## src/rtl/mem_port_arbiter.sv

```systemverilog
// Round-robin arbiter sharing one external memory bus between the IF fetch port and the DM data port.
// One transaction in flight at a time: req/gnt request phase, then an rvalid response phase.
module mem_port_arbiter #(
  parameter int ADDR_W = 32,
  parameter int DATA_W = 32
) (
  input  logic                clk,
  input  logic                reset,
  input  logic                if_req,
  input  logic [ADDR_W-1:0]   if_addr,
  input  logic                if_kill,
  output logic [DATA_W-1:0]   if_rdata,
  output logic                if_done,
  input  logic                dm_req,
  input  logic                dm_we,
  input  logic [DATA_W/8-1:0] dm_be,
  input  logic [ADDR_W-1:0]   dm_addr,
  input  logic [DATA_W-1:0]   dm_wdata,
  output logic [DATA_W-1:0]   dm_rdata,
  output logic                dm_done,
  output logic                bus_req,
  output logic                bus_we,
  output logic [DATA_W/8-1:0] bus_be,
  output logic [ADDR_W-1:0]   bus_addr,
  output logic [DATA_W-1:0]   bus_wdata,
  input  logic                bus_gnt,
  input  logic                bus_rvalid,
  input  logic [DATA_W-1:0]   bus_rdata,
  output logic                stall_f,
  output logic                stall_m
);
  typedef enum logic [1:0] {S_IDLE, S_ISSUE, S_WAIT, S_DONE} state_t;

  state_t state, state_nx;
  logic   owner;   // 1 = DM owns the current transaction
  logic   last;    // 1 = DM was granted last
  logic   killed;
  logic   if_vld, pick_dm, grant, kill_own;

  assign if_vld   = if_req & ~if_kill;
  assign grant    = dm_req | if_vld;
  // On a tie the side that was not granted last wins
  assign pick_dm  = dm_req & (~if_vld | ~last);
  assign kill_own = ~owner & if_kill;

  always_ff @(posedge clk or posedge reset) begin
    if (reset) state <= S_IDLE;
    else       state <= state_nx;
  end

  always_comb begin
    state_nx = state;
    case (state)
      S_IDLE:  if (grant) state_nx = S_ISSUE;
      S_ISSUE: begin
        if (bus_gnt)       state_nx = S_WAIT;
        else if (kill_own) state_nx = S_IDLE;
      end
      S_WAIT:  if (bus_rvalid) state_nx = (killed | kill_own) ? S_IDLE : S_DONE;
      S_DONE:  state_nx = S_IDLE;
      default: state_nx = S_IDLE;
    endcase
  end

  always_comb begin
    bus_req = (state == S_ISSUE);
    if_done = (state == S_DONE) & ~owner;
    dm_done = (state == S_DONE) & owner;
  end

  always_ff @(posedge clk or posedge reset) begin
    if (reset) begin
      owner     <= 1'b0;
      last      <= 1'b0;
      killed    <= 1'b0;
      bus_we    <= 1'b0;
      bus_be    <= '0;
      bus_addr  <= '0;
      bus_wdata <= '0;
      if_rdata  <= '0;
      dm_rdata  <= '0;
    end else begin
      case (state)
        S_IDLE: if (grant) begin
          owner     <= pick_dm;
          last      <= pick_dm;
          killed    <= 1'b0;
          bus_addr  <= pick_dm ? dm_addr : if_addr;
          bus_we    <= pick_dm & dm_we;
          bus_be    <= pick_dm ? dm_be : '1;
          bus_wdata <= pick_dm ? dm_wdata : '0;
        end
        // A kill coinciding with gnt lets the access go out but discards its response
        S_ISSUE: if (bus_gnt) killed <= kill_own;
        S_WAIT: begin
          if (kill_own) killed <= 1'b1;
          if (bus_rvalid && !(killed || kill_own)) begin
            if (!owner)       if_rdata <= bus_rdata;
            else if (!bus_we) dm_rdata <= bus_rdata;
          end
        end
        default: ;
      endcase
    end
  end

  assign stall_f = ~reset & if_req & ~if_kill & ~if_done;
  assign stall_m = ~reset & dm_req & ~dm_done;
endmodule

```

## config.mk

```make
export PLATFORM = asap7
export DESIGN_NAME = mem_port_arbiter
export DESIGN_NICKNAME = d
export VERILOG_FILES = /design/src/rtl/mem_port_arbiter.sv
export SDC_FILE = /design/constraint.sdc
export NUM_CORES = 1
export LEC_CHECK = 0
export BUFFER_PORTS_ARGS = -buffer_cell BUFx2_ASAP7_75t_R
export CAP_MARGIN = 20
export CORE_AREA = 1.5 1.5 10.9 20.4
export CORNER = WC
export CTS_BUF_LIST = BUFx8_ASAP7_75t_R
export CTS_CLUSTER_SIZE = 20
export DETAILED_ROUTE_END_ITERATION = 6
export DIE_AREA = 0 0 12.4 21.9
export PLACE_DENSITY = 0.95
export SETUP_SLACK_MARGIN = 15.0
export SYNTH_ARGS = -nofsm -noshare
export SYNTH_HDL_FRONTEND = slang
export SYNTH_SLANG_ARGS = --single-unit
```

## constraint.sdc

```tcl
# times in ps, capacitances in fF
create_clock -name clk -period 5420 [get_ports clk]
set_input_delay 1626 -clock clk [delete_from_list [all_inputs] [get_ports clk]]
set_output_delay 1626 -clock clk [all_outputs]
set_load 0.5 [all_outputs]
```

# After elaboration in Yosys (flattened, before gate mapping)
# Index checks and enable logic that the tools add are counted.
# word_totals
mem_bits_ro	0
output_inout_bits	138
mem_bits_rw	0
memories	0
wordCells	61
register_bits	137
latch_bits	0
# classes
div_mod_pow	0
shift	0
n_reduce_logical	10
n_bitwise	21
n_addsub	0
muxes	13
magnitude_cmp	0
n_eq_ne	8
n_mul	0
# op_table
op	count
$mux W32	2
$and A1 B1 Y1	11
$mux W2	5
$pmux W2 S4	1
$reduce_and A4 Y1	2
$not A1 Y1	7
$ne A2 B2 Y1 const B	3
$reduce_and A3 Y1	2
$eq A2 B2 Y1 const B	2
$mux W4	1
$mux W1	3
$ne A3 B1 Y1 const B	1
$or A1 B1 Y1	3
$pmux W1 S3	1
$reduce_bool A3 Y1	1
$eq A2 B1 Y1 const B	1
$logic_not A2 Y1	1
$ne A2 B1 Y1 const B	1
$reduce_and A2 Y1	1
$logic_and A1 B1 Y1	1
$logic_not A1 Y1	1
$logic_or A1 B1 Y1	1

# Depth between registers and ports, before layout
# Gate-level depths: netlist (run 1).
# logic_depth
word_depth	6
depth_mapped	7

# Least setup slack after synthesis (run 1)
# Ideal clock, no wire load.
# synth_path
kind	input-to-output
start	input reset
end	output stall_m
path_slack_ps	1361.1
required_time_ps	3794.0
cell_stages	2
t_arrival_ps	2432.9
cell_sequence	INVx1 -> AND3x1
# synth_via
elab_chain_cells	3
# synth_rtl
item	line	text
start: declaration	8	input logic reset,
$not A1 Y1	108	assign stall_m = ~reset & dm_req & ~dm_done;
$and A1 B1 Y1 (2 in series)	108	
end: declaration	30	output logic stall_m
# Every way passes these cells.

# Worst setup path after layout (run 1)
# Same ends and word-level chain as after synthesis.

==> results.py, run 1 <==
metrics = {
    "min_path": {
        "hold_path_class": "flop to flop",
        "hp-start": "bus_addr[3]$_DFFE_PP0P_",
    },
    "sta": {
        "setup_viol": 0,
        "maxSlewViolCount": 0,
        "skew_ps": 6.00,
        "rsz0062_at_grt": "no",
        "tightest_slew_ps": 253,
        "slew_headroom": 0.209,
        "finalHoldViolCount": 0,
        "fmax_mhz": 289,
        "final.min_clock_period_ps": 3460,
        "setup_tns_ps": 0,
        "worst_slack_ps": 1960,
        "fin_crit_sh": 0.638,
    },
    "route": {
        "ant_nets": 0,
        "drc": 0,
        "wl_um": 2350,
        "avgRoutedWirePerCell_um": 1.97,
        "drt-pass1-iter-count": 4,
        "vias": 7282,
        "via_per_inst": 6.09,
        "dr.first_iter.drc_count": 195,
    },
    "pwr": {
        "power.density_mw_per_mm2": 910,
        "finalPower_uw": 114,
        "p_leak_nw": 1080,
        "peakVddDrop_uv": 329,
    },
    "setup_path": {
        "rrSetupSlack_ps": 4776,
        "critPathKind": "input port to primary output",
        "setup.worst_path.start": "reset",
        "cp.arrival_ps": 1834,
        "reg2reg_from": "state[1]$_DFFE_PP0P_",
        "worstSetupEndpointType": "primary output",
        "reg2reg_depth": 4,
        "worst_setup_path_start_kind": "input port",
        "required_ps": 3794,
        "crit_fanout": 64,
        "crit_end": "stall_m",
        "r2r_end": "bus_wdata[19]$_DFFE_PP0P_",
    },
    "global_routing": {
        "grt_pass1_vias": 7071,
        "grt-ovfl-total": 0,
        "grt_max_degree": 76,
        "grt_pass1_wl_um": 3600,
        "track_usage": 0.105,
    },
    "synth": {
        "syn-cell-area_sq_um": 98.1,
        "synth_seq_area_share": 0.529,
        "syn_inst": 684,
        "avgSynthCellArea_sq_um": 0.143,
        "synthArstFlopShare": 1.00,
        "ys.warnings.count": 1,
        "synthFlopType": "DFFASRHQNx1",
        "synthDistinctLibCells": 26,
        "ys_ff_latch": 137,
    },
    "clock_network": {
        "ctsLongestPathBuffers": 2,
        "cts_made_buffers": 17,
        "cts_sinks": 137,
        "post-cts-setup-buffer-count": 0,
        "root_buffer": "BUFx8",
        "insertion_delay_ps": 89,
        "cts-htree-levels": 4,
        "cts_hold_buf": 0,
        "cts_tree": "built",
        "ctsResizeCount": 0,
        "cts.clk_slew.worst_paths_ps": 22,
    },
    "layout": {
        "fin_nets": 1185,
        "area_delta_synth_final_pct": 28.0,
        "layout-drive-gt1-share": 0.393,
        "diodes": 0,
    },
    "run": {
        "drv_cap": 0,
    },
    "placement": {
        "dp_hpwl_um": 1820,
        "gp_congestion": 0.571,
        "place_ws_ps": 1947,
        "port_buffers": 277,
    },
    "floorplanning": {
        "core_area_sq_um": 174,
        "dieArea_sq_um": 272,
        "die_h_um": 21.9,
        "start_util": 0.564,
        "num_io_pins": 278,
        "dieWidth_um": 12.4,
        "row_count": 69,
    },
    "run_status": {
        "status": "finished clean",
    },
}
[power breakdown]
part | switching [mW] | total (mW) | internal, mW
clock | 0.00840 | 0.0182 | 0.00975
combinational | 0.0206 | 0.0476 | 0.0263
sequential | 0.00746 | 0.0484 | 0.0406
total | 0.0365 | 0.114 | 0.0767
[cell type report]
cell class,instances,area (sq um)
clock buffer,19,3.32
clock inverter,12,0.744
fill,801,48.5
inverter,180,7.93
multi-input combinational,289,30.8
sequential,137,51.9
tap,138,4.02
tie,137,5.99
timing repair buffer,283,20.8
[sequential cells by signal (all words and copies together) (netlist names)]
register   flops
if_rdata      32
state          2
bus_be         4
bus_we         1
last           1
bus_wdata     32
dm_rdata      32
bus_addr      32
killed         1
[routing by layer]
| layer | routed length [um] | track usage |
|---|---|---|
| M2 | 666 | 0.192 |
| M3 | 1130 | 0.206 |
| M4 | 309 | 0.0516 |
| M5 | 249 | 0.0683 |
| M6 | 0 | 0 |
| M7 | 0 | 0 |
[stage by stage]
stage | std cells | cell area [sq um] | hold slack, ps | util
2_1_floorplan | 820 | 104 | 80.1 | -
3_5_place_dp | 1164 | 121 | 83.5 | 0.698
3_3_place_gp | 1164 | 121 | 82.6 | 0.698
6_report | 1195 | 126 | 83.3 | 0.721
5_1_grt | 1195 | 126 | 85.9 | 0.721
4_1_cts | 1195 | 126 | 83.8 | 0.721
[cell usage after synthesis (2+ instances only)]
cell	n	area share
OR3x1	3	0.0027
AND3x1	4	0.0036
OR5x1	2	0.0024
BUFx12f	6	0.016
INVx1	179	0.080
DFFASRHQNx1	137	0.53
AND4x1	2	0.0021
BUFx3	11	0.0098
AO221x1	2	0.0030
BUFx2	53	0.039
BUFx6f	7	0.010
AOI22x1	36	0.053
OA211x2	32	0.038
AO21x1	3	0.0027
AO32x1	34	0.040
AND2x2	3	0.0027
OA21x2	64	0.067
NAND2x1	98	0.087
[critical path: stages]
cell and delay (ps):
BUFx2 31, INVx4 81, AND3x1 67, BUFx2 29
[how the worst min path moves through the flow]
stage | end | cells after the start
after CTS | bus_addr[3]$_DFFE_PP0P_ | 1
after global routing | bus_addr[31]$_DFFE_PP0P_ | 1
after global placement | bus_addr[20]$_DFFE_PP0P_ | 1
after detailed placement | bus_addr[23]$_DFFE_PP0P_ | 1
after floorplan | bus_addr[0]$_DFFE_PP0P_ | 1
final | bus_addr[3]$_DFFE_PP0P_ | 1
[cells by family (layout without fill, tap and decap cells)]
logic type / count (synthesis) / in the layout / synth area share
compound gates: 175 / 175 / 0.211
buf+inv: 257 / 494 / 0.156
flops: 137 / 137 / 0.529
other cells: 1 / 137 / 0.000446
simple gates: 114 / 114 / 0.103
[cells in the final DEF, fill, tap and decap left out, types with 2 or more instances in the layout]
cell type	Yosys	layout
BUFx2	53	278
INVx1	179	182
DFFASRHQNx1	137	137
TIEHIx1	1	137
NAND2x1	98	98
OA21x2	64	64
AOI22x1	36	36
AO32x1	34	34
OA211x2	32	32
BUFx8	0	19
AND3x1	4	4
INVx2	1	4
AND2x2	3	3
AO21x1	3	3
OR3x1	3	3
INVx4	0	3
INVx3	0	3
BUFx5	0	3
OR5x1	2	2
AND4x1	2	2
AO221x1	2	2
BUFx3	11	2
Power figures use the tool's default switching activity.
==> inputs of run 2 (changes only) <==
--- a/config.mk
+++ b/config.mk
@@ -7,13 +7,13 @@
 export LEC_CHECK = 0
 export BUFFER_PORTS_ARGS = -buffer_cell BUFx2_ASAP7_75t_R
 export CAP_MARGIN = 20
-export CORE_AREA = 1.5 1.5 10.9 20.4
+export CORE_AREA = 1.5 1.5 11.3 21.1
 export CORNER = WC
 export CTS_BUF_LIST = BUFx8_ASAP7_75t_R
 export CTS_CLUSTER_SIZE = 20
 export DETAILED_ROUTE_END_ITERATION = 6
-export DIE_AREA = 0 0 12.4 21.9
-export PLACE_DENSITY = 0.95
+export DIE_AREA = 0 0 12.8 22.6
+export PLACE_DENSITY = 0.91
 export SETUP_SLACK_MARGIN = 15.0
 export SYNTH_ARGS = -nofsm -noshare
 export SYNTH_HDL_FRONTEND = slang
==> constraint.sdc (replaced) <==
# times in ps, capacitances in fF
create_clock -name clk -period 3380 [get_ports clk]
set_input_delay 1014 -clock clk [delete_from_list [all_inputs] [get_ports clk]]
set_output_delay 1014 -clock clk [all_outputs]
set_load 0.5 [all_outputs]
==> run 2 against run 1 <==
Count of clock-buffer cells in the layout down 1. Combinational power up 61%. Clock power up 63%. Power up 61%. Utilization down 5.9 points. Flip-flop and latch count unchanged. Die area up 6.5%. Global-route usage down 0.53 points. Final cell count up 0.50%.
==> results.py, run 2 (same netlist as run 1, synthesis figures left out) <==
metrics = {
    "layout": {
        "mostFrequentLayoutCell": "BUFx2",
        "multi_input_area_sq_um": 30.8,
        "layout-drive-gt1-share": 0.395,
        "ff_latch_area_sq_um": 51.9,
        "fin_nets": 1185,
        "diodes": 0,
        "nFillCells": 933,
        "area_delta_synth_final_pct": 28.3,
        "final_cell_mix": "279 x BUFx2, 179 x INVx1, 137 x DFFASRHQNx1, 137 x TIEHIx1, 98 x NAND2x1",
    },
    "sta": {
        "finalHoldViolCount": 0,
        "setup_tns_ps": 0,
        "skew_ps": 6.25,
        "setup_viol": 0,
        "slew_headroom": 0.115,
        "tightest_slew_ps": 283,
        "fin_crit_sh": 0.653,
        "hold_slack_ps": 83.3,
        "maxSlewViolCount": 0,
        "rsz0062_at_grt": "no",
        "final.min_clock_period_ps": 2208,
        "fmax_mhz": 453,
    },
    "route": {
        "ant_nets": 0,
        "dr.first_iter.drc_count": 222,
        "wl_m2_um": 708,
        "wl_m3_um": 1110,
        "drt-pass1-iter-count": 4,
        "avgRoutedWirePerCell_um": 1.99,
        "drc": 0,
        "wl_um": 2390,
        "vias": 7319,
        "wl_m4_um": 322,
        "via_per_inst": 6.09,
    },
    "clock_network": {
        "root_buffer": "BUFx8",
        "insertion_delay_ps": 91,
        "cts_tree": "built",
        "cts_hold_buf": 0,
        "cts.clk_slew.worst_paths_ps": 23,
        "ctsResizeCount": 0,
        "cts-htree-levels": 4,
        "ctsLongestPathBuffers": 2,
        "cts_made_buffers": 17,
        "cts_sinks": 137,
        "post-cts-setup-buffer-count": 0,
    },
    "global_routing": {
        "track_usage": 0.0992,
        "grt_max_degree": 97,
        "grt-ovfl-total": 0,
        "grt_pass1_wl_um": 3640,
        "grt_pass1_vias": 6933,
    },
    "pwr": {
        "internal-power_uw": 123,
        "pwr-share-clk": 0.162,
        "p_sw_frac": 0.325,
        "power_frac_comb": 0.417,
        "p_leak_nw": 1090,
        "switching_power_uw": 59.7,
        "power.density_mw_per_mm2": 1460,
        "p_seq_frac": 0.422,
        "peakVddDrop_uv": 498,
    },
    "placement": {
        "dp_hpwl_um": 1800,
        "port_buffers": 277,
        "gp_congestion": 0.557,
    },
    "run": {
        "drv_cap": 0,
    },
    "setup_path": {
        "crit_fanout": 43,
        "critPathKind": "input port to primary output",
        "cp.arrival_ps": 1194,
        "required_ps": 2366,
        "worst_setup_path_start_kind": "input port",
        "worstSetupEndpointType": "primary output",
    },
    "floorplanning": {
        "dieWidth_um": 12.8,
        "core_area_sq_um": 190,
        "start_util": 0.516,
        "dieArea_sq_um": 289,
        "row_count": 72,
        "die_h_um": 22.6,
        "num_io_pins": 278,
    },
    "run_status": {
        "status": "finished clean",
    },
    "min_path": {
        "hold_path_class": "flop to flop",
    },
}
run 2: cell types whose count changed in the layout (fill, tap and decap cells not counted), sizes merged:
cell | before | now
BUF | 302 | 301
INV | 192 | 193
run 2: path summary, 6_finish.rpt:
kind                                     startpoint                       end  slack, ps  cells after the start
setup reg to reg                   last$_DFFE_PP0P_   bus_addr[1]$_DFFE_PP0P_       2799                      5
hold reg to reg            bus_addr[19]$_DFFE_PP0P_  bus_addr[19]$_DFFE_PP0P_         83                      1
hold / removal             bus_addr[19]$_DFFE_PP0P_  bus_addr[19]$_DFFE_PP0P_         83                      1
setup / recovery                              reset                   stall_m       1172                      4
max in group asynchronous                     reset  if_rdata[25]$_DFFE_PP0P_       2205                      3
min in group asynchronous                     reset   if_rdata[4]$_DFFE_PP0P_        960                      2
run 2: per-layer routing:
| metal | up-vias | track usage | part of all wire |
|---|---|---|---|
| M1 | 2723 | - | - |
| M2 | 3802 | 0.188 | 0.30 |
| M3 | 610 | 0.188 | 0.46 |
| M4 | 180 | 0.0524 | 0.13 |
| M5 | 2 | 0.0652 | 0.11 |
| M6 | 2 | 0 | 0 |
| M7 | - | 0 | 0 |
run 2: area by class of cell:
cell class,instances,area share
inverter,180,0.0630
multi-input combinational,289,0.245
tap,144,0.0334
timing repair buffer,283,0.166
clock buffer,18,0.0250
tie,137,0.0476
sequential,137,0.413
clock inverter,13,0.00776
run 2: through the flow:
| step | std cells | total power [mW] | instance area (sq um) | setup slack [ps] | utilization |
|---|---|---|---|---|---|
| after floorplan | 820 | 0.134 | 104 | 545 | - |
| after global placement | 1170 | 0.153 | 122 | 1170 | 0.641 |
| after detailed placement | 1170 | 0.155 | 122 | 1167 | 0.641 |
| after CTS | 1201 | 0.185 | 126 | 1167 | 0.662 |
| after global routing | 1201 | 0.191 | 126 | 1159 | 0.662 |
| final | 1201 | 0.184 | 126 | 1172 | 0.662 |
run 2: power by group through the flow:
stage,Sequential [mW],Combinational (mW),Clock (mW)
global route,0.0785,0.0813,0.0313
global placement,0.0778,0.0756,0
detailed placement,0.0780,0.0768,0
finish,0.0774,0.0765,0.0297
CTS,0.0774,0.0772,0.0301
floorplan,0.0763,0.0574,0
run 2: critical path, stage by stage:
cell and delay [ps]:
BUFx2 31, INVx4 61, AND3x1 58, BUFx2 27
==> inputs of run 3 (changes only) <==
==> constraint.sdc (replaced) <==
# times in ps, capacitances in fF
create_clock -name clk -period 2080 [get_ports clk]
set_input_delay 624 -clock clk [delete_from_list [all_inputs] [get_ports clk]]
set_output_delay 624 -clock clk [all_outputs]
set_load 0.5 [all_outputs]
==> run 3 against run 2 <==
Final area increased by 0.21%. Critical path type unchanged. Flip-flop and latch count unchanged. Non-clock buffer count increased by 1. Setup slack got worse by 530 ps. Critical path depth unchanged. Clock skew decreased by 0.70 ps. Routed wire length decreased by 0.96%. Count of clock-buffer cells in the layout decreased by 1. Die area unchanged. Utilization increased by 0.14 points.
==> results.py, run 3 (same netlist as run 1, synthesis figures left out) <==
metrics = {
    "sta": {
        "setup_tns_ps": 0,
        "setup_viol": 0,
        "tightest_slew_ps": 287,
        "finalHoldViolCount": 0,
        "fin_crit_sh": 0.689,
        "final.min_clock_period_ps": 1433,
        "slew_headroom": 0.103,
        "maxSlewViolCount": 0,
        "hold_slack_ps": 83.6,
        "worst_slack_ps": 647,
        "fmax_mhz": 698,
        "skew_ps": 5.55,
        "rsz0062_at_grt": "no",
    },
    "layout": {
        "final_core_util": 0.664,
        "diodes": 0,
        "area_delta_synth_final_pct": 28.5,
        "fin_nets": 1186,
        "final_cell_mix": "280 x BUFx2, 179 x INVx1, 137 x DFFASRHQNx1, 137 x TIEHIx1, 98 x NAND2x1",
        "layout-drive-gt1-share": 0.396,
        "mostFrequentLayoutCell": "BUFx2",
    },
    "setup_path": {
        "r2r_end": "bus_addr[19]$_DFFE_PP0P_",
        "crit_fanout": 46,
        "critPathKind": "input port to primary output",
        "crit_end": "stall_m",
        "worstSetupEndpointType": "primary output",
        "cp.arrival_ps": 809,
        "worst_setup_path_start_kind": "input port",
        "setup.worst_path.start": "reset",
        "reg2reg_from": "state[1]$_DFFE_PP0P_",
        "rrSetupSlack_ps": 1463,
        "required_ps": 1456,
        "reg2reg_depth": 4,
    },
    "run": {
        "drv_cap": 0,
    },
    "clock_network": {
        "post-cts-setup-buffer-count": 0,
        "root_buffer": "BUFx8",
        "cts_made_buffers": 17,
        "cts_sinks": 137,
        "cts_tree": "built",
        "cts.clk_slew.worst_paths_ps": 23,
        "cts_hold_buf": 0,
        "cts-htree-levels": 4,
        "ctsResizeCount": 0,
        "insertion_delay_ps": 90,
        "ctsLongestPathBuffers": 2,
    },
    "pwr": {
        "finalPower_uw": 296,
        "peakVddDrop_uv": 964,
        "power.density_mw_per_mm2": 2350,
        "p_leak_nw": 1090,
    },
    "route": {
        "avgRoutedWirePerCell_um": 1.97,
        "dr.first_iter.drc_count": 118,
        "wl_m2_um": 725,
        "wl_m3_um": 1130,
        "wl_um": 2370,
        "via_per_inst": 6.10,
        "wl_m4_um": 278,
        "drt-pass1-iter-count": 3,
        "vias": 7327,
        "drc": 0,
        "ant_nets": 0,
    },
    "global_routing": {
        "grt_max_degree": 94,
        "grt_pass1_wl_um": 3590,
        "track_usage": 0.0977,
        "grt_pass1_vias": 7052,
        "grt-ovfl-total": 0,
    },
    "placement": {
        "dp_hpwl_um": 1810,
        "port_buffers": 277,
        "place_ws_ps": 642,
        "gp_congestion": 0.566,
    },
    "floorplanning": {
        "dieWidth_um": 12.8,
        "dieArea_sq_um": 289,
        "core_area_sq_um": 190,
        "row_count": 72,
        "die_h_um": 22.6,
        "start_util": 0.516,
        "num_io_pins": 278,
    },
    "min_path": {
        "hold_path_class": "flop to flop",
    },
    "run_status": {
        "status": "finished clean",
    },
}
-- run 3: cell type report --
type	instances	area, sq um
multi-input combinational	289	30.8
tie	137	5.99
clock buffer	17	2.97
fill	904	63.9
tap	144	4.20
sequential	137	51.9
inverter	180	7.93
clock inverter	14	1.02
timing repair buffer	284	21.2
-- run 3: metrics by stage --
stage / instance area (sq um) / instances
floorplan: 104 / 820
global placement: 122 / 1170
finish: 126 / 1202
global route: 126 / 1202
CTS: 126 / 1201
detailed placement: 122 / 1170
-- run 3: worst min path at each step --
| stage | startpoint | end | slack [ps] | depth (start not counted) |
|---|---|---|---|---|
| floorplan | bus_addr[0]$_DFFE_PP0P_ | bus_addr[0]$_DFFE_PP0P_ | 80 | 1 |
| global placement | bus_addr[20]$_DFFE_PP0P_ | bus_addr[20]$_DFFE_PP0P_ | 83 | 1 |
| detailed placement | bus_addr[16]$_DFFE_PP0P_ | bus_addr[16]$_DFFE_PP0P_ | 83 | 1 |
| CTS | bus_addr[20]$_DFFE_PP0P_ | bus_addr[20]$_DFFE_PP0P_ | 84 | 1 |
| global route | bus_addr[3]$_DFFE_PP0P_ | bus_addr[3]$_DFFE_PP0P_ | 86 | 1 |
| finish | bus_addr[5]$_DFFE_PP0P_ | bus_addr[5]$_DFFE_PP0P_ | 84 | 1 |
-- run 3: per-layer routing --
| metal | vias up | track usage | share of wire |
|---|---|---|---|
| M1 | 2725 | - | - |
| M2 | 3853 | 0.184 | 0.31 |
| M3 | 571 | 0.192 | 0.48 |
| M4 | 178 | 0.0469 | 0.12 |
| M5 | 0 | 0.0610 | 0.099 |
| M6 | 0 | 0 | 0 |
| M7 | - | 0 | 0 |
-- run 3: report_power, final --
group	total, mW	internal, mW	leakage (nW)	switching (mW)
clock network	0.0470	0.0236	71.0	0.0233
registers	0.125	0.106	354	0.0194
logic	0.123	0.0689	667	0.0539
-- run 3: worst max-delay path, cell delays in order --
cell    delay, ps
BUFx2          31
INVx4          64
AND3x1         59
BUFx2          28
